This run uses the IHP SG13G2 PDK with a modified .lib file. The gates' delay, capacitance and power values were changed, so the results differ from those of the original IHP SG13G2. The other PDK files (.lef, .gds, wire RC) are unchanged.

$ cat config.mk
export PLATFORM = ihp-sg13g2
export DESIGN_NAME = vga_pattern_gen
export DESIGN_NICKNAME = d
export VERILOG_FILES = /design/src/rtl/vga_pattern_gen.sv
export SDC_FILE = /design/constraint.sdc
export NUM_CORES = 1
export LEC_CHECK = 0
export BUFFER_PORTS_ARGS = -buffer_cell sg13g2_buf_2
export CAP_MARGIN = 40
export CORE_MARGIN = 17
export CORE_UTILIZATION = 60
export DETAILED_ROUTE_END_ITERATION = 6
export GPL_TIMING_DRIVEN = 0
export LIB_FILES = /design/modified/sg13g2_stdcell_typ_1p20V_25C.lib
export PLACE_DENSITY_LB_ADDON = 0.25
export REMOVE_ABC_BUFFERS = 1
export SETUP_SLACK_MARGIN = 0.02
export SLEW_MARGIN = 0
export SYNTH_ARGS = -nofsm -noshare
export SYNTH_HDL_FRONTEND = slang
export SYNTH_SLANG_ARGS = --single-unit
$ cat constraint.sdc
create_clock -name clock -period 4.3 [get_ports clock]
set_clock_uncertainty 0.05 [all_clocks]
set_input_delay 0 -clock clock [delete_from_list [all_inputs] [get_ports clock]]
set_output_delay 0 -clock clock [all_outputs]
set_load 0.01 [all_outputs]
$ cat src/rtl/vga_pattern_gen.sv
// vga_pattern_gen: parametrised VGA timing generator with four selectable test patterns.
// Sync, de, colour and frame_start leave through two register stages behind the x/y counters.
module vga_pattern_gen #(
  parameter int   H_ACTIVE   = 640,
  parameter int   H_FP       = 16,
  parameter int   H_SYNC     = 96,
  parameter int   H_BP       = 48,
  parameter int   V_ACTIVE   = 480,
  parameter int   V_FP       = 10,
  parameter int   V_SYNC     = 2,
  parameter int   V_BP       = 33,
  parameter logic HSYNC_POL  = 1'b0,
  parameter logic VSYNC_POL  = 1'b0,
  parameter int   COLOR_BITS = 4,
  parameter int   FRAME_BITS = 12
) (
  input  logic                  clock,
  input  logic                  reset,
  input  logic [1:0]            mode,
  input  logic                  button,
  output logic                  hsync,
  output logic                  vsync,
  output logic                  de,
  output logic [COLOR_BITS-1:0] r,
  output logic [COLOR_BITS-1:0] g,
  output logic [COLOR_BITS-1:0] b,
  output logic [FRAME_BITS-1:0] frame,
  output logic                  frame_start
);

  localparam int H_TOTAL = H_ACTIVE + H_FP + H_SYNC + H_BP;
  localparam int V_TOTAL = V_ACTIVE + V_FP + V_SYNC + V_BP;
  localparam int XW = $clog2(H_TOTAL);
  localparam int YW = $clog2(V_TOTAL);

  localparam logic [XW-1:0] X_LAST   = XW'(H_TOTAL - 1);
  localparam logic [YW-1:0] Y_LAST   = YW'(V_TOTAL - 1);
  localparam logic [31:0]   HS_START = 32'(H_ACTIVE + H_FP);
  localparam logic [31:0]   HS_END   = 32'(H_ACTIVE + H_FP + H_SYNC);
  localparam logic [31:0]   VS_START = 32'(V_ACTIVE + V_FP);
  localparam logic [31:0]   VS_END   = 32'(V_ACTIVE + V_FP + V_SYNC);
  localparam logic [31:0]   X_ACT    = 32'(H_ACTIVE);
  localparam logic [31:0]   Y_ACT    = 32'(V_ACTIVE);
  localparam logic [31:0]   CX       = 32'(H_ACTIVE / 2);
  localparam logic [31:0]   CY       = 32'(V_ACTIVE / 2);
  localparam logic [31:0]   BAR_W    = 32'((H_ACTIVE >= 8) ? (H_ACTIVE / 8) : 1);

  typedef enum logic [1:0] {
    MODE_DIAMOND  = 2'd0,
    MODE_BARS     = 2'd1,
    MODE_CHECKER  = 2'd2,
    MODE_GRADIENT = 2'd3
  } patternMode_t;

  logic [XW-1:0] xCount;
  logic [YW-1:0] yCount;
  logic          atWrap;
  logic          btnMeta;
  logic          btnSync;
  logic          btnQ;
  patternMode_t  modeQ;

  assign atWrap = (xCount == X_LAST) && (yCount == Y_LAST);

  // Mode and button are only taken at the frame wrap so a frame is never drawn with two patterns.
  always_ff @(posedge clock or posedge reset) begin
    if (reset) begin
      xCount <= '0;
      yCount <= '0;
      frame  <= '0;
      modeQ  <= MODE_DIAMOND;
      btnQ   <= 1'b0;
    end else begin
      if (xCount == X_LAST) begin
        xCount <= '0;
        yCount <= (yCount == Y_LAST) ? '0 : yCount + 1'b1;
      end else begin
        xCount <= xCount + 1'b1;
      end
      if (atWrap) begin
        frame <= frame + 1'b1;
        modeQ <= patternMode_t'(mode);
        btnQ  <= btnSync;
      end
    end
  end

  always_ff @(posedge clock or posedge reset) begin
    if (reset) begin
      btnMeta <= 1'b0;
      btnSync <= 1'b0;
    end else begin
      btnMeta <= button;
      btnSync <= btnMeta;
    end
  end

  logic [31:0]           xExt;
  logic [31:0]           yExt;
  logic [31:0]           frameExt;
  logic [31:0]           dx;
  logic [31:0]           dy;
  logic [31:0]           barIdx;
  logic [31:0]           scrollSum;
  logic [11:0]           dm;
  logic [23:0]           dShift;
  logic [23:0]           d;
  logic [2:0]            barK;
  logic                  checkerOn;
  logic                  hsActive;
  logic                  vsActive;
  logic                  deNow;
  logic [COLOR_BITS-1:0] pixR;
  logic [COLOR_BITS-1:0] pixG;
  logic [COLOR_BITS-1:0] pixB;
  logic                  unusedBits;

  // Pixel colour for the current counter position; everything is blanked outside the active area.
  always_comb begin
    xExt      = 32'(xCount);
    yExt      = 32'(yCount);
    frameExt  = 32'(frame);
    dx        = (xExt >= CX) ? (xExt - CX) : (CX - xExt);
    dy        = (yExt >= CY) ? (yExt - CY) : (CY - yExt);
    dm        = 12'(dx + dy);
    dShift    = btnQ ? (24'(dm) << dm[6:5]) : (24'(dm) >> dm[4:3]);
    d         = dShift - frameExt[23:0];
    barIdx    = xExt / BAR_W;
    barK      = (barIdx > 32'd7) ? 3'd0 : 3'(32'd7 - barIdx);
    scrollSum = xExt + frameExt;
    checkerOn = scrollSum[5] ^ yExt[5];
    hsActive  = (xExt >= HS_START) && (xExt < HS_END);
    vsActive  = (yExt >= VS_START) && (yExt < VS_END);
    deNow     = (xExt < X_ACT) && (yExt < Y_ACT);
    pixR      = '0;
    pixG      = '0;
    pixB      = '0;
    if (deNow) begin
      case (modeQ)
        MODE_DIAMOND: begin
          pixR = d[COLOR_BITS+3:4];
          pixG = d[COLOR_BITS+2:3];
          pixB = d[COLOR_BITS+1:2];
        end
        MODE_BARS: begin
          pixR = {COLOR_BITS{barK[2]}};
          pixG = {COLOR_BITS{barK[1]}};
          pixB = {COLOR_BITS{barK[0]}};
        end
        MODE_CHECKER: begin
          pixR = {COLOR_BITS{checkerOn}};
          pixG = {COLOR_BITS{checkerOn}};
          pixB = {COLOR_BITS{checkerOn}};
        end
        MODE_GRADIENT: begin
          pixR = xExt[COLOR_BITS+3:4];
          pixG = yExt[COLOR_BITS+3:4];
          pixB = frameExt[COLOR_BITS-1:0];
        end
      endcase
    end
  end

  assign unusedBits = ^{scrollSum, d, frameExt, yExt};

  logic                  s1Hsync;
  logic                  s1Vsync;
  logic                  s1De;
  logic                  s1Fs;
  logic [COLOR_BITS-1:0] s1R;
  logic [COLOR_BITS-1:0] s1G;
  logic [COLOR_BITS-1:0] s1B;

  // Two aligned stages; reset flushes both so nothing stale escapes after release.
  always_ff @(posedge clock or posedge reset) begin
    if (reset) begin
      s1Hsync     <= ~HSYNC_POL;
      s1Vsync     <= ~VSYNC_POL;
      s1De        <= 1'b0;
      s1Fs        <= 1'b0;
      s1R         <= '0;
      s1G         <= '0;
      s1B         <= '0;
      hsync       <= ~HSYNC_POL;
      vsync       <= ~VSYNC_POL;
      de          <= 1'b0;
      frame_start <= 1'b0;
      r           <= '0;
      g           <= '0;
      b           <= '0;
    end else begin
      s1Hsync     <= hsActive ? HSYNC_POL : ~HSYNC_POL;
      s1Vsync     <= vsActive ? VSYNC_POL : ~VSYNC_POL;
      s1De        <= deNow;
      s1Fs        <= (xCount == '0) && (yCount == '0);
      s1R         <= pixR;
      s1G         <= pixG;
      s1B         <= pixB;
      hsync       <= s1Hsync;
      vsync       <= s1Vsync;
      de          <= s1De;
      frame_start <= s1Fs;
      r           <= s1R;
      g           <= s1G;
      b           <= s1B;
    end
  end

endmodule

$ cat ihp-sg13g2_excerpts/config.mk
# Some lines of ihp-sg13g2/config.mk
# A value set with ?= is a default, which the design's own settings replace.
export DONT_USE_CELLS += \
sg13g2_lgcp_1 \
sg13g2_sighold \
sg13g2_slgcp_1 \
sg13g2_dfrbp_2
export MIN_ROUTING_LAYER    ?= Metal2
export MAX_ROUTING_LAYER    ?= Metal5
$ cat ihp-sg13g2_excerpts/tech.lef
# Some lines of ihp-sg13g2/lef/sg13g2_tech.lef
LAYER Metal1
  TYPE ROUTING ;
  DIRECTION HORIZONTAL ;
  PITCH 0.42 ;
  WIDTH 0.16 ;
END Metal1
LAYER Metal2
  TYPE ROUTING ;
  DIRECTION VERTICAL ;
  PITCH 0.48 ;
  WIDTH 0.20 ;
END Metal2
LAYER Metal3
  TYPE ROUTING ;
  DIRECTION HORIZONTAL ;
  PITCH 0.42 ;
  WIDTH 0.20 ;
END Metal3
LAYER Metal4
  TYPE ROUTING ;
  DIRECTION VERTICAL ;
  PITCH 0.48 ;
  WIDTH 0.20 ;
END Metal4
LAYER Metal5
  TYPE ROUTING ;
  DIRECTION HORIZONTAL ;
  PITCH 0.42 ;
  WIDTH 0.20 ;
END Metal5
# Some lines of ihp-sg13g2/lef/sg13g2_stdcell.lef
SITE CoreSite
  CLASS CORE ;
  SIZE 0.48 BY 3.78 ;
END CoreSite
$ cat ihp-sg13g2_excerpts/setRC.tcl
# Some lines of ihp-sg13g2/setRC.tcl
# kohm/um and pF/um, for estimates until the routed wires are extracted.
set_layer_rc -layer Metal2 -resistance 2.53519E-03 -capacitance 1.69121E-04
set_layer_rc -layer Metal3 -resistance 1.54329E-03 -capacitance 1.82832E-04
set_layer_rc -layer Metal4 -resistance 6.31424E-04 -capacitance 1.66454E-04
set_layer_rc -layer Metal5 -resistance 6.84051E-04 -capacitance 8.57431E-05
set_wire_rc -signal -resistance 2.07259E-03 -capacitance 1.73072E-04
set_wire_rc -clock -resistance 2.48603E-03 -capacitance 1.44812E-04
$ cat ihp-sg13g2_excerpts/modified/cells.lib
/* modified .lib (not the original values) */
/* An excerpt, not the whole library; the values are the modified ones that the flow read. It holds,
   for a selection of cell families, the type with the most total area after synthesis of the first
   run. It also covers part of the worst setup path after synthesis of the first run. Some of that
   path's arcs have their delay table, with only the index points near the path's slews and loads.
   Of an arc's conditions, only those that set its delay on the path are kept. Further tables are
   examples, with their first few index points only. Everything else is left out. */
/* /design/modified/sg13g2_stdcell_typ_1p20V_25C.lib (modified) */
library (sg13g2_stdcell_typ_1p20V_25C) {
  delay_model : table_lookup;
  capacitive_load_unit (1,pf);
  leakage_power_unit : "1pW";
  time_unit : "1ns";
  voltage_unit : "1V";
  input_threshold_pct_fall : 50;
  input_threshold_pct_rise : 50;
  nom_voltage : 1.2;
  output_threshold_pct_fall : 50;
  output_threshold_pct_rise : 50;
  slew_lower_threshold_pct_fall : 20;
  slew_lower_threshold_pct_rise : 20;
  slew_upper_threshold_pct_fall : 80;
  slew_upper_threshold_pct_rise : 80;
  power_lut_template (POWER_7x7ds1) {
    variable_1 : input_transition_time;
    variable_2 : total_output_net_capacitance;
  }
  lu_table_template (TIMING_DELAY_7x7ds1) {
    variable_1 : input_net_transition;
    variable_2 : total_output_net_capacitance;
  }
  power_lut_template (passive_POWER_7x1ds1) {
    variable_1 : input_transition_time;
  }
  cell (sg13g2_a221oi_1) {
    area : 14.5152;
    cell_leakage_power : 88.3994;
    pin (Y) {
      direction : "output";
      function : "!((A1*A2)+(B1*B2)+C1)";
      max_capacitance : 0.3;
      timing () {
        related_pin : "B1";
        timing_sense : negative_unate;
        timing_type : combinational;
        when : "(A1 * !A2 * B2 * !C1)";
        cell_rise (TIMING_DELAY_7x7ds1) {
          index_1 ("0.0186, 0.0966, 0.174");
          index_2 ("0.001, 0.0234, 0.039");
          values ( \
            "0.109751, 0.340667, 0.498855", \
            "0.140421, 0.374842, 0.533717", \
            "0.162824, 0.404705, 0.563978" \
          );
        }
      }
    }
    pin (A1) {
      direction : "input";
      capacitance : 0.0025809;
      rise_capacitance : 0.00255889;
      fall_capacitance : 0.00260291;
    }
    pin (A2) {
      direction : "input";
      capacitance : 0.00261215;
      rise_capacitance : 0.00265416;
      fall_capacitance : 0.00257015;
    }
    pin (B1) {
      direction : "input";
      capacitance : 0.00254434;
      rise_capacitance : 0.0025371;
      fall_capacitance : 0.00255158;
    }
    pin (B2) {
      direction : "input";
      capacitance : 0.00262791;
      rise_capacitance : 0.00268417;
      fall_capacitance : 0.00257167;
    }
    pin (C1) {
      direction : "input";
      capacitance : 0.00248463;
      rise_capacitance : 0.00255203;
      fall_capacitance : 0.00241723;
    }
  }
  cell (sg13g2_and2_1) {
    area : 9.072;
    cell_leakage_power : 67.4289;
    pin (X) {
      direction : "output";
      function : "(A*B)";
      max_capacitance : 0.3;
      timing () {
        related_pin : "A";
        timing_sense : positive_unate;
        timing_type : combinational;
        cell_rise (TIMING_DELAY_7x7ds1) {
          index_1 ("0.0186, 0.0966");
          index_2 ("0.001, 0.0234");
          values ( \
            "0.0729272, 0.14859", \
            "0.108336, 0.18507" \
          );
        }
      }
    }
    pin (A) {
      direction : "input";
      capacitance : 0.00315277;
      rise_capacitance : 0.00315502;
      fall_capacitance : 0.00315052;
    }
    pin (B) {
      direction : "input";
      capacitance : 0.00314479;
      rise_capacitance : 0.00321098;
      fall_capacitance : 0.0030786;
    }
  }
  cell (sg13g2_buf_1) {
    area : 7.2576;
    cell_leakage_power : 57.3648;
    pin (X) {
      direction : "output";
      function : "A";
      max_capacitance : 0.3;
    }
    pin (A) {
      direction : "input";
      capacitance : 0.00205968;
      rise_capacitance : 0.00208638;
      fall_capacitance : 0.00203299;
    }
  }
  cell (sg13g2_buf_16) {
    area : 45.36;
    pin (X) {
      direction : "output";
      function : "A";
      max_capacitance : 4.8;
      timing () {
        related_pin : "A";
        timing_sense : positive_unate;
        timing_type : combinational;
        cell_rise (TIMING_DELAY_7x7ds1) {
          index_1 ("0.0186, 0.0966");
          index_2 ("0.001, 0.3744");
          values ( \
            "0.0492532, 0.114349", \
            "0.0823768, 0.148523" \
          );
        }
      }
    }
    pin (A) {
      direction : "input";
      capacitance : 0.0155154;
      rise_capacitance : 0.0157756;
      fall_capacitance : 0.0152552;
    }
  }
  cell (sg13g2_dfrbpq_1) {
    area : 48.9888;
    cell_leakage_power : 347.151;
    pin (Q) {
      direction : "output";
      function : "IQ";
      max_capacitance : 0.3;
      timing () {
        related_pin : "CLK";
        timing_sense : non_unate;
        timing_type : rising_edge;
        cell_rise (TIMING_DELAY_7x7ds1) {
          index_1 ("0.0186, 0.0966");
          index_2 ("0.001, 0.0234, 0.039");
          values ( \
            "0.131302, 0.186107, 0.222492", \
            "0.162862, 0.21815, 0.254633" \
          );
        }
      }
    }
    pin (CLK) {
      direction : "input";
      capacitance : 0.00271429;
      rise_capacitance : 0.00290996;
      fall_capacitance : 0.002486;
      internal_power () {
        rise_power (passive_POWER_7x1ds1) {
          index_1 ("0.0186, 0.0966");
          values ( \
            "0.0110468, 0.0106605" \
          );
        }
      }
    }
    pin (D) {
      direction : "input";
      capacitance : 0.00139123;
      rise_capacitance : 0.00138134;
      fall_capacitance : 0.00140113;
    }
    pin (RESET_B) {
      direction : "input";
      capacitance : 0.00498493;
      rise_capacitance : 0.00499466;
      fall_capacitance : 0.00497681;
    }
    ff (IQ,IQN) {
      clear : "RESET_B'";
      clocked_on : "CLK";
      next_state : "D";
    }
  }
  cell (sg13g2_inv_1) {
    area : 5.4432;
    cell_leakage_power : 58.593;
    pin (Y) {
      direction : "output";
      function : "!(A)";
      max_capacitance : 0.3;
      timing () {
        related_pin : "A";
        timing_sense : negative_unate;
        timing_type : combinational;
        cell_rise (TIMING_DELAY_7x7ds1) {
          index_1 ("0.0186, 0.0966, 0.174");
          index_2 ("0.001, 0.0234");
          values ( \
            "0.0148066, 0.0611258", \
            "0.02868, 0.0917129", \
            "0.0356107, 0.115942" \
          );
        }
      }
    }
    pin (A) {
      direction : "input";
      capacitance : 0.0028101;
      rise_capacitance : 0.00286082;
      fall_capacitance : 0.0027594;
    }
  }
  cell (sg13g2_mux2_1) {
    area : 18.144;
    cell_leakage_power : 226.632;
    pin (X) {
      direction : "output";
      function : "(!S*A0)+(S*A1)";
      max_capacitance : 0.3;
      timing () {
        related_pin : "S";
        timing_sense : negative_unate;
        timing_type : combinational;
        when : "(A0 * !A1)";
        cell_rise (TIMING_DELAY_7x7ds1) {
          index_1 ("0.0966, 0.174, 0.3294");
          index_2 ("0.001, 0.0234");
          values ( \
            "0.205431, 0.301128", \
            "0.234011, 0.329672", \
            "0.274576, 0.370326" \
          );
        }
      }
    }
    pin (A0) {
      direction : "input";
      capacitance : 0.00336447;
      rise_capacitance : 0.00341584;
      fall_capacitance : 0.00331308;
    }
    pin (A1) {
      direction : "input";
      capacitance : 0.00349038;
      rise_capacitance : 0.00354155;
      fall_capacitance : 0.00343921;
    }
    pin (S) {
      direction : "input";
      capacitance : 0.00611088;
      rise_capacitance : 0.00616687;
      fall_capacitance : 0.00605488;
    }
  }
  cell (sg13g2_nand2_1) {
    area : 7.2576;
    cell_leakage_power : 42.2477;
    pin (Y) {
      direction : "output";
      function : "!(A*B)";
      max_capacitance : 0.3;
    }
    pin (A) {
      direction : "input";
      capacitance : 0.00256848;
      rise_capacitance : 0.0026056;
      fall_capacitance : 0.00253136;
    }
    pin (B) {
      direction : "input";
      capacitance : 0.00265053;
      rise_capacitance : 0.00275547;
      fall_capacitance : 0.00254558;
    }
  }
  cell (sg13g2_nand3b_1) {
    area : 12.7008;
    pin (Y) {
      direction : "output";
      function : "!(!A_N*B*C)";
      max_capacitance : 0.3;
      timing () {
        related_pin : "C";
        timing_sense : negative_unate;
        timing_type : combinational;
        cell_rise (TIMING_DELAY_7x7ds1) {
          index_1 ("0.0186, 0.0966");
          index_2 ("0.001, 0.0234, 0.039");
          values ( \
            "0.0308794, 0.094199, 0.136866", \
            "0.0608844, 0.13705, 0.180624" \
          );
        }
      }
    }
    pin (A_N) {
      direction : "input";
      capacitance : 0.00197808;
      rise_capacitance : 0.00200474;
      fall_capacitance : 0.00195141;
    }
    pin (B) {
      direction : "input";
      capacitance : 0.00264605;
      rise_capacitance : 0.00274012;
      fall_capacitance : 0.00255197;
    }
    pin (C) {
      direction : "input";
      capacitance : 0.00266096;
      rise_capacitance : 0.00276892;
      fall_capacitance : 0.00255299;
    }
  }
  cell (sg13g2_nor2_1) {
    area : 7.2576;
    cell_leakage_power : 58.0465;
    pin (Y) {
      direction : "output";
      function : "!(A+B)";
      max_capacitance : 0.3;
    }
    pin (A) {
      direction : "input";
      capacitance : 0.00337515;
      rise_capacitance : 0.00334352;
      fall_capacitance : 0.00340679;
    }
    pin (B) {
      direction : "input";
      capacitance : 0.00324016;
      rise_capacitance : 0.00332197;
      fall_capacitance : 0.00315833;
    }
  }
  cell (sg13g2_nor3_1) {
    area : 9.072;
    pin (Y) {
      direction : "output";
      function : "!(A+B+C)";
      max_capacitance : 0.3;
      timing () {
        related_pin : "B";
        timing_sense : negative_unate;
        timing_type : combinational;
        cell_fall (TIMING_DELAY_7x7ds1) {
          index_1 ("0.0966, 0.174, 0.3294");
          index_2 ("0.001, 0.0234, 0.039");
          values ( \
            "0.0577515, 0.128352, 0.165591", \
            "0.0742414, 0.165053, 0.20867", \
            "0.0961739, 0.220333, 0.276004" \
          );
        }
      }
    }
    pin (A) {
      direction : "input";
      capacitance : 0.00334219;
      rise_capacitance : 0.00329684;
      fall_capacitance : 0.00338752;
    }
    pin (B) {
      direction : "input";
      capacitance : 0.00335471;
      rise_capacitance : 0.00334404;
      fall_capacitance : 0.00336539;
    }
    pin (C) {
      direction : "input";
      capacitance : 0.00321762;
      rise_capacitance : 0.00330356;
      fall_capacitance : 0.00313169;
    }
  }
  cell (sg13g2_o21ai_1) {
    area : 9.072;
    cell_leakage_power : 63.32;
    pin (Y) {
      direction : "output";
      function : "!((A1+A2)*B1)";
      max_capacitance : 0.3;
      timing () {
        related_pin : "A1";
        timing_sense : negative_unate;
        timing_type : combinational;
        cell_rise (TIMING_DELAY_7x7ds1) {
          index_1 ("0.0186, 0.0966, 0.174");
          index_2 ("0.001, 0.0234, 0.039");
          values ( \
            "0.0574837, 0.192319, 0.284646", \
            "0.0819995, 0.220188, 0.312758", \
            "0.0979402, 0.244038, 0.336947" \
          );
        }
      }
      internal_power () {
        related_pin : "B1";
        rise_power (POWER_7x7ds1) {
          index_1 ("0.0186, 0.0966, 0.174");
          index_2 ("0.001, 0.0234, 0.039");
          values ( \
            "0.00146722, 0.00191215, 0.00190555", \
            "0.00133435, 0.00170767, 0.00174143", \
            "0.00146281, 0.00158234, 0.00170048" \
          );
        }
      }
    }
    pin (A1) {
      direction : "input";
      capacitance : 0.00330412;
      rise_capacitance : 0.0033949;
      fall_capacitance : 0.00321334;
    }
    pin (A2) {
      direction : "input";
      capacitance : 0.00327379;
      rise_capacitance : 0.00345699;
      fall_capacitance : 0.00309059;
    }
    pin (B1) {
      direction : "input";
      capacitance : 0.00314544;
      rise_capacitance : 0.00323363;
      fall_capacitance : 0.00305725;
    }
  }
  cell (sg13g2_or2_1) {
    area : 9.072;
    cell_leakage_power : 64.3412;
    pin (X) {
      direction : "output";
      function : "(A+B)";
      max_capacitance : 0.3;
    }
    pin (A) {
      direction : "input";
      capacitance : 0.00229594;
      rise_capacitance : 0.00228715;
      fall_capacitance : 0.00230472;
    }
    pin (B) {
      direction : "input";
      capacitance : 0.00213632;
      rise_capacitance : 0.00218453;
      fall_capacitance : 0.0020881;
    }
  }
  cell (sg13g2_or4_1) {
    area : 14.5152;
    pin (X) {
      direction : "output";
      function : "(A+B+C+D)";
      max_capacitance : 0.3;
      timing () {
        related_pin : "A";
        timing_sense : positive_unate;
        timing_type : combinational;
        cell_fall (TIMING_DELAY_7x7ds1) {
          index_1 ("0.0186, 0.0966, 0.174");
          index_2 ("0.001, 0.0234, 0.039");
          values ( \
            "0.231043, 0.338882, 0.3898", \
            "0.263512, 0.371325, 0.423135", \
            "0.286935, 0.395524, 0.446897" \
          );
        }
      }
    }
    pin (A) {
      direction : "input";
      capacitance : 0.0024067;
      rise_capacitance : 0.00241895;
      fall_capacitance : 0.00239445;
    }
    pin (B) {
      direction : "input";
      capacitance : 0.00232235;
      rise_capacitance : 0.00235499;
      fall_capacitance : 0.00228972;
    }
    pin (C) {
      direction : "input";
      capacitance : 0.00229188;
      rise_capacitance : 0.00233929;
      fall_capacitance : 0.00224448;
    }
    pin (D) {
      direction : "input";
      capacitance : 0.00221553;
      rise_capacitance : 0.00231251;
      fall_capacitance : 0.00211855;
    }
  }
  cell (sg13g2_xnor2_1) {
    area : 14.5152;
    cell_leakage_power : 175.29;
    pin (Y) {
      direction : "output";
      function : "!(A^B)";
      max_capacitance : 0.3;
      internal_power () {
        related_pin : "B";
        rise_power (POWER_7x7ds1) {
          index_1 ("0.0186, 0.0966");
          index_2 ("0.001, 0.0234");
          values ( \
            "0.0058069, 0.00578277", \
            "0.00556075, 0.00567584" \
          );
        }
      }
    }
    pin (A) {
      direction : "input";
      capacitance : 0.00680237;
      rise_capacitance : 0.00684253;
      fall_capacitance : 0.00676221;
    }
    pin (B) {
      direction : "input";
      capacitance : 0.00615686;
      rise_capacitance : 0.00618263;
      fall_capacitance : 0.00613108;
    }
  }
  cell (sg13g2_xor2_1) {
    area : 14.5152;
    pin (X) {
      direction : "output";
      function : "(A^B)";
      max_capacitance : 0.3;
      timing () {
        related_pin : "B";
        timing_sense : positive_unate;
        timing_type : combinational;
        when : "!A";
        cell_rise (TIMING_DELAY_7x7ds1) {
          index_1 ("0.0186, 0.0966");
          index_2 ("0.001, 0.0234, 0.039");
          values ( \
            "0.0905791, 0.24605, 0.353583", \
            "0.128473, 0.286572, 0.395015" \
          );
        }
      }
    }
    pin (A) {
      direction : "input";
      capacitance : 0.00695178;
      rise_capacitance : 0.00703452;
      fall_capacitance : 0.00686902;
    }
    pin (B) {
      direction : "input";
      capacitance : 0.00621409;
      rise_capacitance : 0.00631229;
      fall_capacitance : 0.00611588;
    }
  }
}
# results with the modified .lib
### Cells and area after synthesis of the first run, for the excerpt's cell types

Instances and area
* dfrbpq_1: count 69, area of all instances 3380.2 um^2
* xnor2_1: count 54, area of all instances 783.8 um^2
* o21ai_1: count 46, area of all instances 417.3 um^2
* nor2_1: count 57, area of all instances 413.7 um^2
* a221oi_1: count 28, area of all instances 406.4 um^2
* nand2_1: count 52, area of all instances 377.4 um^2
* buf_1: count 39, area of all instances 283.0 um^2
* nor3_1: count 29, area of all instances 263.1 um^2
* and2_1: count 24, area of all instances 217.7 um^2
* xor2_1: count 13, area of all instances 188.7 um^2
* inv_1: count 33, area of all instances 179.6 um^2
* mux2_1: count 9, area of all instances 163.3 um^2
* or2_1: count 14, area of all instances 127.0 um^2
* buf_16: count 2, area of all instances 90.7 um^2
* or4_1: count 5, area of all instances 72.6 um^2
* nand3b_1: count 2, area of all instances 25.4 um^2
* types not in the excerpt (20): count 194, area of all instances 2153.1 um^2
* all cells: count 670, area of all instances 9543.2 um^2

### Cell delays on the worst setup path before layout of the first run

Ideal clock, no wire load.

* path kind: reg2reg
* launch clock arrival: 0.0000 ns

Arc by arc
* dfrbpq_1: arc CLK->Q, edges rise->rise, input slew 0.0000 ns, output load 0.0189 pF, arc delay 0.1675 ns
* buf_16: arc A->X, edges rise->rise, input slew 0.0722 ns, output load 0.0332 pF, arc delay 0.0777 ns
* nand4_1: arc C->Y, edges rise->fall, input slew 0.0217 ns, output load 0.0032 pF, arc delay 0.0960 ns
* buf_4: arc A->X, edges fall->fall, input slew 0.0734 ns, output load 0.0135 pF, arc delay 0.0858 ns
* nand3b_1: arc C->Y, edges fall->rise, input slew 0.0240 ns, output load 0.0125 pF, arc delay 0.0659 ns
* xor2_1: arc B->X, edges rise->rise, input slew 0.0704 ns, output load 0.0155 pF, arc delay 0.2174 ns
* xnor2_1: arc B->Y, edges rise->rise, input slew 0.1881 ns, output load 0.0208 pF, arc delay 0.2874 ns
* a21oi_2: arc A1->Y, edges rise->fall, input slew 0.2606 ns, output load 0.0212 pF, arc delay 0.1845 ns
* a221oi_1: arc B1->Y, edges fall->rise, input slew 0.1363 ns, output load 0.0100 pF, arc delay 0.2477 ns
* nor3_1: arc B->Y, edges rise->fall, input slew 0.2218 ns, output load 0.0058 pF, arc delay 0.1024 ns
* or4_1: arc A->X, edges fall->fall, input slew 0.0696 ns, output load 0.0026 pF, arc delay 0.2597 ns
* a221oi_1: arc B1->Y, edges fall->rise, input slew 0.0505 ns, output load 0.0060 pF, arc delay 0.1737 ns
* nand3_1: arc C->Y, edges rise->fall, input slew 0.1684 ns, output load 0.0026 pF, arc delay 0.1072 ns
* a221oi_1: arc A1->Y, edges fall->rise, input slew 0.0574 ns, output load 0.0054 pF, arc delay 0.1846 ns
* nand2_1: arc A->Y, edges rise->fall, input slew 0.1576 ns, output load 0.0144 pF, arc delay 0.1383 ns
* mux2_1: arc S->X, edges fall->rise, input slew 0.1108 ns, output load 0.0028 pF, arc delay 0.2183 ns
* nand4_1: arc D->Y, edges rise->fall, input slew 0.0436 ns, output load 0.0020 pF, arc delay 0.0970 ns
* nand2b_1: arc A_N->Y, edges fall->fall, input slew 0.0642 ns, output load 0.0014 pF, arc delay 0.0815 ns

* data arrival time: 2.7924 ns
* data required time: 4.1483 ns
* path slack: 1.3559 ns

# results with the modified .lib
==> out/qor.yml, run 1 <==
place_area_um2: 9560
cts_resized: 0
period_minus_slack_ps: 3850
syn_inst: 670
area_growth_pct: 6.22
synth_area_um2: 9540
clockBufferDepth: 2
rsz0062_at_grt: "no"
routed-wl-metal3_mm: 7.95
die-area_um2: 25600
tightest_slew_ps: 456
drive_above_1_share_pct: 8.17
nNetsFinal: 730
antenna_left: 0
whs_ps: 79.9
cp-end-kind: "flop"
wl_metal2_mm: 9.48
maxCapViolCount: 0
place_congestion: 0.478
intPower_mw: 1.15
p_seq_share_pct: 64.6
insertedDiodeCount: 0
use_metal3_pct: 14.7
fin_crit_sh_pct: 89.5
final_area_um2: 10100
clock-sinks: 69
io_pins: 33
dp_hpwl_mm: 14.4
dieWidth_um: 160
cts_made_buffers: 17
taps: 0
first_pass_iters: 5
p_switching_mw: 0.213
num_vias: 5095
start_kind: "flop"
seqCellArea_um2: 3380
busiest_layer: "Metal2"
vias_per_cell: 6.94
port-buffer-count: 32
wl_per_cell_um: 25.9
start_util_pct: 62.7
grtUsagemetal2_pct: 26.1
seq_area_frac_synth_pct: 35.4
cts-root-buf: "buf_4"
slew_violations: 0
track_usage_pct: 10.1
synth.distinct_cells: 36
clock_latency_ps: 270
violations: "max-fanout violations"
fillers: 785
p_total_mw: 1.36
h-tree-depth: 4
die_h_um: 160
pwr-share-comb_pct: 2.6
drtIter0Drc: 543
synth_top_area_share_pct: 35.4
grt_pass1_vias: 4767
slew_headroom_pct: 81.8
critical_path_class: "flop to flop"
clock.fmax_ghz: 0.260
cp.required_ps: 4420
setup_tns_ps: 0
vdd_drop_max_mv: 3.53
grt_use_metal4_pct: 0.897
drv_fanout: 1
power.share.clock_pct: 32.8
power.density_nw_per_um2: 134
synthTopCellsByArea: "dfrbpq_1 35%, xnor2_1 8.2%, o21ai_1 4.4%"
grt_overflow_total: 0
yosys_warnings: 1
avgSynthCellArea_um2: 14.2
setup_viol: 0
hold_path.class: "input pin to flop"
antenna_found_initial: 0
grt_max_degree: 17
switching_share_pct: 15.7
core_um2: 15200
multiInputGateArea_um2: 5290
status: "complete, but fails checks"
p_leak_nw: 190
cts_tree: "done"
synth-seq-cells: 69
finalHoldViolations: 0
path_max_fanout: 8
drc_errors: 0
routed_wl_mm: 19.0
clkSlewWorstSetupHoldPaths_ps: 30
rows: 32
grt_pass1_wl_mm: 30.6
arrival_ps: 3970
metal4_length_mm: 1.52
yosysTopAreaCell: "dfrbpq_1"
-- state kept, by name (all words and copies together), names as in the netlist --
name and cells:
frame 12, xCount 10, yCount 10, b 4
g 4, r 4, s1B 4, s1G 4
s1R 4, modeQ 2, btnMeta 1, btnQ 1
btnSync 1, de 1, frame_start 1, hsync 1
s1De 1, s1Fs 1, s1Hsync 1, s1Vsync 1
vsync 1
-- through the flow --
| step | std cells | util [%] | setup slack (ps) |
|---|---|---|---|
| finish | 734 | 66.6 | 450 |
| CTS | 725 | 66.1 | 291 |
| floorplan | 604 | - | 1110 |
| detailed placement | 694 | 62.8 | 289 |
| global route | 734 | 66.6 | 52.3 |
| global placement | 636 | 60.1 | 384 |
-- logic make-up (layout without fill, tap and decap cells) --
family | after synthesis | after routing | synth area share, %
AND/OR/NAND/NOR | 279 | 279 | 26.5
AO/OA/AOI/OAI | 146 | 146 | 16.6
buffers and inverters | 99 | 163 | 9.16
flip-flops | 69 | 69 | 35.4
XOR/XNOR | 67 | 67 | 10.2
multiplexers | 10 | 10 | 2.11
-- layout make-up --
cell class	instances	area share (%)
timing repair buffer	102	8.25
sequential	69	33.3
clock inverter	11	0.591
inverter	33	1.77
clock buffer	17	3.87
multi-input combinational	502	52.2
-- final timing paths --
path / from / end / slack (ps) / depth (start not counted)
max: yCount[8] / s1B[3] / 450 / 19
min: button / btnMeta / 80 / 2
max reg2reg: yCount[8] / s1B[3] / 450 / 19
min reg2reg: s1Hsync / hsync / 110 / 0
max in group asynchronous: reset / g[3] / 3550 / 6
min in group asynchronous: reset / frame[9] / 150 / 4
-- Yosys cell counts --
library cell  instances
and2_1               24
nor2_1               57
or4_1                 5
a22oi_1              15
a21oi_2               2
buf_1                39
nor4_1               14
or2_1                14
a221oi_1             28
and4_1                3
nor2_2                1
o21ai_1              46
mux4_1                1
xnor2_1              54
nand3_1              30
buf_8                 2
inv_1                33
nand2_1              52
buf_2                11
or3_1                 6
nor3_2                3
dfrbpq_1             69
mux2_1                9
nand2b_1              9
a21o_1               19
nand3b_1              2
nor3_1               29
nand4_1              14
nand2b_2              1
and3_1                9
buf_16                2
nor2b_1               5
a21oi_1              36
nor4_2                1
xor2_1               13
buf_4                12
-- power by group through the flow --
stage | Sequential, mW | Combinational [mW] | Clock, mW
final | 0.879 | 0.0354 | 0.445
after global routing | 0.879 | 0.0397 | 0.483
after CTS | 0.879 | 0.0357 | 0.455
after detailed placement | 0.886 | 0.0340 | 0
after global placement | 0.887 | 0.0304 | 0
after floorplan | 0.888 | 0.0169 | 0
-- critical path, cell delays in order, from the launching register on --
cell and delay [ps]:
dfrbpq_1 150, buf_1 150, or2_1 170, buf_1 120, buf_1 160, or3_1 220
a221oi_1 400, xor2_1 320, mux2_1 270, o21ai_1 90, or3_1 230, buf_1 140
a21o_1 160, a22oi_1 100, o21ai_1 110, a221oi_1 300, nor3_1 100, o21ai_1 120
xnor2_1 200, a21o_1 180
-- cell usage in the layout, fill, tap and decap left out, types with 15 or more instances in the layout --
| master | Yosys | final |
|---|---|---|
| buf_1 | 39 | 64 |
| o21ai_1 | 46 | 46 |
| a21o_1 | 19 | 19 |
| a21oi_1 | 36 | 36 |
| nor2_1 | 57 | 57 |
| nor3_1 | 29 | 29 |
| nand3_1 | 30 | 30 |
| dfrbpq_1 | 69 | 69 |
| nand2_1 | 52 | 52 |
| buf_2 | 11 | 34 |
| buf_8 | 2 | 16 |
| xnor2_1 | 54 | 54 |
| a22oi_1 | 15 | 15 |
| and2_1 | 24 | 24 |
| inv_1 | 33 | 44 |
| a221oi_1 | 28 | 28 |
-- routing by layer --
layer   up-vias  share of wire, %
Metal1     2509                 -
Metal2     2318                50
Metal3      261                42
Metal4        7               8.0
Metal5        -              0.31
-- repair_timing --
action / in CTS / in global routing
hold buffers: 3 / 0
setup buffers: 0 / 9
hold endpoints to repair: 3 / 0
setup endpoints to repair: 0 / 9
No activity file was read; power rests on OpenSTA's default activity.
==> inputs of run 2 (changes only) <==
--- a/config.mk
+++ b/config.mk
@@ -8,7 +8,7 @@
 export BUFFER_PORTS_ARGS = -buffer_cell sg13g2_buf_2
 export CAP_MARGIN = 40
 export CORE_MARGIN = 17
-export CORE_UTILIZATION = 60
+export CORE_UTILIZATION = 56
 export DETAILED_ROUTE_END_ITERATION = 6
 export GPL_TIMING_DRIVEN = 0
 export LIB_FILES = /design/modified/sg13g2_stdcell_typ_1p20V_25C.lib
# results with the modified .lib
==> run 2 against run 1 <==
The run still ends with max-fanout violations unresolved. Critical path depth unchanged. Register-to-register slack worse by 70 ps. Combinational power about the same. Setup slack worse by 70 ps. Via count fell by 0.80%. First-iteration DRC count rose by 11%. Utilization down 6.4 points. Largest cell class unchanged.
==> out/qor.yml, run 2 (synthesis gave the netlist of run 1 again) <==
status: "complete, but fails checks"
violations: "max-fanout violations"
rsz0062_at_grt: "no"
worstPathBufferInverterCount: 4
cts_resized: 0
p_leak_nw: 233
insertedDiodeCount: 0
routed_wl_mm: 18.7
multiInputGateArea_um2: 5290
grt_max_degree: 17
grt_pass1_vias: 4848
path_max_fanout: 8
slew_violations: 0
maxCapViolCount: 0
first_pass_iters: 5
grt_overflow_total: 0
num_vias: 5054
start_util_pct: 57.1
cts-root-buf: "buf_4"
drtIter0Drc: 603
antenna_found_initial: 0
clockBufferDepth: 2
cpPeakStageDelay_ps: 500
hold_path.class: "input pin to asynchronous set/reset pin"
fillers: 914
reg2reg_from: "xCount[6]"
r2r_cells: 19
path_depth: 19
preCtsSetupSlack_ps: 326
r2r_slack_ps: 380
track_usage_pct: 9.71
final_area_um2: 10100
vdd_drop_max_mv: 2.86
dp_hpwl_mm: 14.4
tightest_slew_ps: 571
cts_made_buffers: 17
power.density_nw_per_um2: 134
io_pins: 33
setup_tns_ps: 0
clock.fmax_ghz: 0.255
slew_headroom_pct: 77.2
reg2reg_to: "s1R[3]"
final_common_cell: "dfrbpq_1"
nNetsFinal: 723
setup_viol: 0
drv_fanout: 1
cp-end-kind: "flop"
die-area_um2: 27100
fin_crit_sh_pct: 91.2
mostFrequentLayoutCells: "69 x dfrbpq_1, 58 x buf_1, 57 x nor2_1"
start_kind: "flop"
taps: 0
path_cells: "buf_1 -> buf_1 -> o21ai_1 -> buf_1 -> buf_1 -> nand3_1 -> xnor2_1 -> xnor2_1 -> a21oi_2 -> a21o_1 -> a22oi_1 -> or2_1 -> nand4_1 -> xnor2_1 -> a221oi_1 -> nand4_1 -> a21o_1 -> nand4_1 -> nand2b_1"
largest_registers: "frame (12), xCount (10), yCount (10)"
vias_per_cell: 6.95
whs_ps: 62.3
clkSlewWorstSetupHoldPaths_ps: 30
place_area_um2: 9550
cts_tree: "done"
seqCellArea_um2: 3380
die_h_um: 165
slowest_stage: "a221oi_1"
drive_above_1_share_pct: 8.12
port-buffer-count: 32
drc_errors: 0
area_growth_pct: 5.61
clock_latency_ps: 280
arrival_ps: 4050
finalHoldViolations: 0
largest_reg_flops: 12
antenna_left: 0
cp.required_ps: 4430
grt_pass1_wl_mm: 30.7
crit_top_cell: "buf_1"
rows: 34
period_minus_slack_ps: 3920
p_total_mw: 1.35
crit_family: "compound AO/OA/AOI/OAI gates"
clock-sinks: 69
core_um2: 16700
regMostFlops: "frame"
dieWidth_um: 165
critical_path_class: "flop to flop"
place_congestion: 0.470
setup_ws_ps: 380
wl_per_cell_um: 25.8
h-tree-depth: 4
-- run 2: layout make-up --
class	instances	share of cell area, %
multi-input cells	502	52.5
flip-flops and latches	69	33.5
repair buffers	95	7.72
clock buffers	17	3.89
inverters	33	1.78
clock inverters	11	0.594
-- run 2: where the power goes --
group          switching (mW)  total (mW)  internal [mW]
Combinational          0.0216      0.0355         0.0139
Sequential            0.00271       0.879          0.876
Clock                   0.181       0.437          0.256
-- run 2: routing by layer --
| layer | GRT usage (%) | routed length [µm] | vias to the layer above |
|---|---|---|---|
| Metal5 | 0 | 6 | - |
| Metal3 | 14.3 | 7880 | 269 |
| Metal1 | - | - | 2492 |
| Metal4 | 0.696 | 1500 | 2 |
| Metal2 | 25.2 | 9350 | 2291 |
-- run 2: how the worst max path moves through the flow --
| stage | startpoint | slack [ps] | endpoint |
|---|---|---|---|
| after global routing | xCount[6] | 7 | s1R[3] |
| after CTS | xCount[6] | 310 | s1R[3] |
| after floorplan | yCount[9] | 1110 | s1B[3] |
| after global placement | xCount[6] | 410 | s1R[3] |
| after detailed placement | xCount[6] | 330 | s1R[3] |
| final | xCount[6] | 380 | s1R[3] |
-- run 2: stage by stage --
| step | instances | util (%) |
|---|---|---|
| 2_1_floorplan | 604 | - |
| 3_3_place_gp | 636 | 54.7 |
| 3_5_place_dp | 692 | 57.1 |
| 4_1_cts | 723 | 60.1 |
| 5_1_grt | 727 | 60.3 |
| 6_report | 727 | 60.3 |
-- run 2: tightest hold or removal path: cells and delay by family --
kind | cells | cell delay [ps]
buffers and inverters | 3 | 270
-- run 2: repair_timing --
item                                    CTS  global route
setup buffers                             0             4
endpoints found under the setup margin    0             3
endpoints found under the hold margin     3             0
hold buffers                              3             0
==> inputs of run 3 (changes only) <==
--- a/config.mk
+++ b/config.mk
@@ -8,8 +8,9 @@
 export BUFFER_PORTS_ARGS = -buffer_cell sg13g2_buf_2
 export CAP_MARGIN = 40
 export CORE_MARGIN = 17
-export CORE_UTILIZATION = 56
+export CORE_UTILIZATION = 35
 export DETAILED_ROUTE_END_ITERATION = 6
+export GPL_ROUTABILITY_DRIVEN = 0
 export GPL_TIMING_DRIVEN = 0
 export LIB_FILES = /design/modified/sg13g2_stdcell_typ_1p20V_25C.lib
 export PLACE_DENSITY_LB_ADDON = 0.25
# results with the modified .lib
==> run 3 against run 2 <==
The run still ends with max-fanout violations unresolved. Maximum frequency is essentially flat. Highest routed layer unchanged. Largest cell class unchanged. Register-to-register slack is essentially flat. Non-clock buffer count grew 17. Combinational power grew 2%. Utilization shrank 21 points. Flip-flop and latch count is the same. Die area grew 46%. Hold slack gained 43 ps. Largest power group unchanged. Total power grew 22%. Global-route usage shrank 2.9 points. First-iteration DRC count shrank 50%.
==> out/qor.yml, run 3 (synthesis gave the netlist of run 1 again) <==
place_inst: 697
vdd_drop_max_mv: 2.89
track_usage_pct: 6.85
setup_viol: 0
port-buffer-count: 32
grt_pass1_wl_mm: 31.2
path_max_fanout: 8
die_h_um: 199
core_um2: 26800
hold_path.class: "input pin to asynchronous set/reset pin"
seqCellArea_um2: 3380
dr.max_layer_used: "Metal5"
cts-root-buf: "buf_8"
crit_path_end: "s1R[3]"
cp.required_ps: 4390
mostFrequentLayoutCells: "72 x buf_1, 69 x dfrbpq_1, 57 x nor2_1"
critical_path_class: "flop to flop"
cp-end-kind: "flop"
power.share.clock_pct: 44.5
reg2reg_to: "s1R[3]"
maxCapViolCount: 0
h-tree-depth: 4
clock-sinks: 69
final_common_cell: "buf_1"
grt_pass1_vias: 4746
insertedDiodeCount: 0
intPower_mw: 1.39
p_seq_share_pct: 53.3
taps: 0
io_pins: 33
slew_headroom_pct: 81.3
grt_overflow_total: 0
dp_hpwl_mm: 15.6
switching_share_pct: 15.4
violations: "max-fanout violations"
clock_latency_ps: 250
clock.fmax_ghz: 0.255
cts_tree: "done"
clockBufferDepth: 2
slew_violations: 0
num_vias: 5023
crit_start: "xCount[6]"
wl_metal2_mm: 9.85
dieWidth_um: 199
area_growth_pct: 10.8
start_util_pct: 35.7
p_switching_mw: 0.254
reg2reg_from: "xCount[6]"
clkSlewWorstSetupHoldPaths_ps: 20
r2r_slack_ps: 380
drc_errors: 0
fin_crit_sh_pct: 91.2
finalHoldViolations: 0
nNetsFinal: 740
cts_made_buffers: 17
largest_registers: "frame (12), xCount (10), yCount (10)"
die-area_um2: 39700
regMostFlops: "frame"
power.density_nw_per_um2: 156
metal4_length_mm: 1.15
drive_above_1_share_pct: 8.33
first_pass_iters: 4
antenna_found_initial: 0
final_cells: 744
grt_max_degree: 17
rows: 43
vias_per_cell: 6.75
arrival_ps: 4010
drv_fanout: 1
setup_ws_ps: 376
tightest_slew_ps: 470
p_total_mw: 1.65
status: "complete, but fails checks"
fillers: 1728
drtIter0Drc: 301
period_minus_slack_ps: 3920
wl_per_cell_um: 27.0
start_kind: "flop"
routed_wl_mm: 20.1
r2r_cells: 19
pwr-share-comb_pct: 2.2
multiInputGateArea_um2: 5290
preCtsSetupSlack_ps: 199
p_leak_nw: 502
routed-wl-metal3_mm: 9.06
largest_reg_flops: 12
antenna_left: 0
[run 3: changes by cell type in the layout (fill, tap and decap cells not counted), sizes merged]
| cell | change |
|---|---|
| buf | +17 |
[run 3: layer usage]
metal,up-vias,track usage (%)
Metal1,2529,-
Metal2,2313,16.4
Metal3,177,11.1
Metal4,4,0.569
Metal5,-,0
[run 3: cell type report]
type,instances,area share [%]
Inverter,33,1.70
Clock buffer,17,7.09
Sequential cell,69,32.0
Clock inverter,11,0.566
Timing Repair Buffer,112,8.63
Multi-Input combinational cell,502,50.0
[run 3: how the worst min path moves through the flow]
stage | startpoint | to | slack, ps
4_1_cts | button | btnMeta | 100
3_5_place_dp | button | btnMeta | 30
2_1_floorplan | button | btnMeta | -20
5_1_grt | reset | yCount[4] | 80
3_3_place_gp | button | btnMeta | 30
6_report | reset | yCount[5] | 110
[run 3: stage by stage]
stage	instance area [µm²]	utilization (%)	TNS [ps]	hold WS, ps
CTS	10400	39.0	0	103
finish	10600	39.5	0	105
floorplan	8850	-	0	-22.9
global route	10600	39.5	-7.79	84.1
global placement	9140	34.2	0	29.5
detailed placement	9580	35.8	0	29.0
[run 3: worst max-delay path, cell delays in order (launching register included)]
cell      delay, ps
dfrbpq_1        160
buf_1           140
buf_1           140
o21ai_1          90
buf_1           120
buf_1           180
nand3_1         180
xnor2_1         230
xnor2_1         250
a21oi_2         240
a221oi_1        330
nor2_1          110
xnor2_1         260
a221oi_1        290
nand3_1         150
a221oi_1        260
nand2_1         190
mux2_1          240
nand4_1         100
nand2b_1         90
[run 3: repair_timing]
item	in CTS	in global routing
endpoints found under the hold margin	3	0
setup buffers	0	16
hold buffers	3	0
setup endpoints to repair	0	7
gates resized for setup	0	0
[run 3: power by group through the flow]
stage	logic, mW	clock network (mW)	registers (mW)
after CTS	0.0372	0.749	0.880
final	0.0363	0.733	0.880
after detailed placement	0.0355	0	0.886
after global routing	0.0408	0.780	0.880
after floorplan	0.0169	0	0.888
after global placement	0.0318	0	0.887
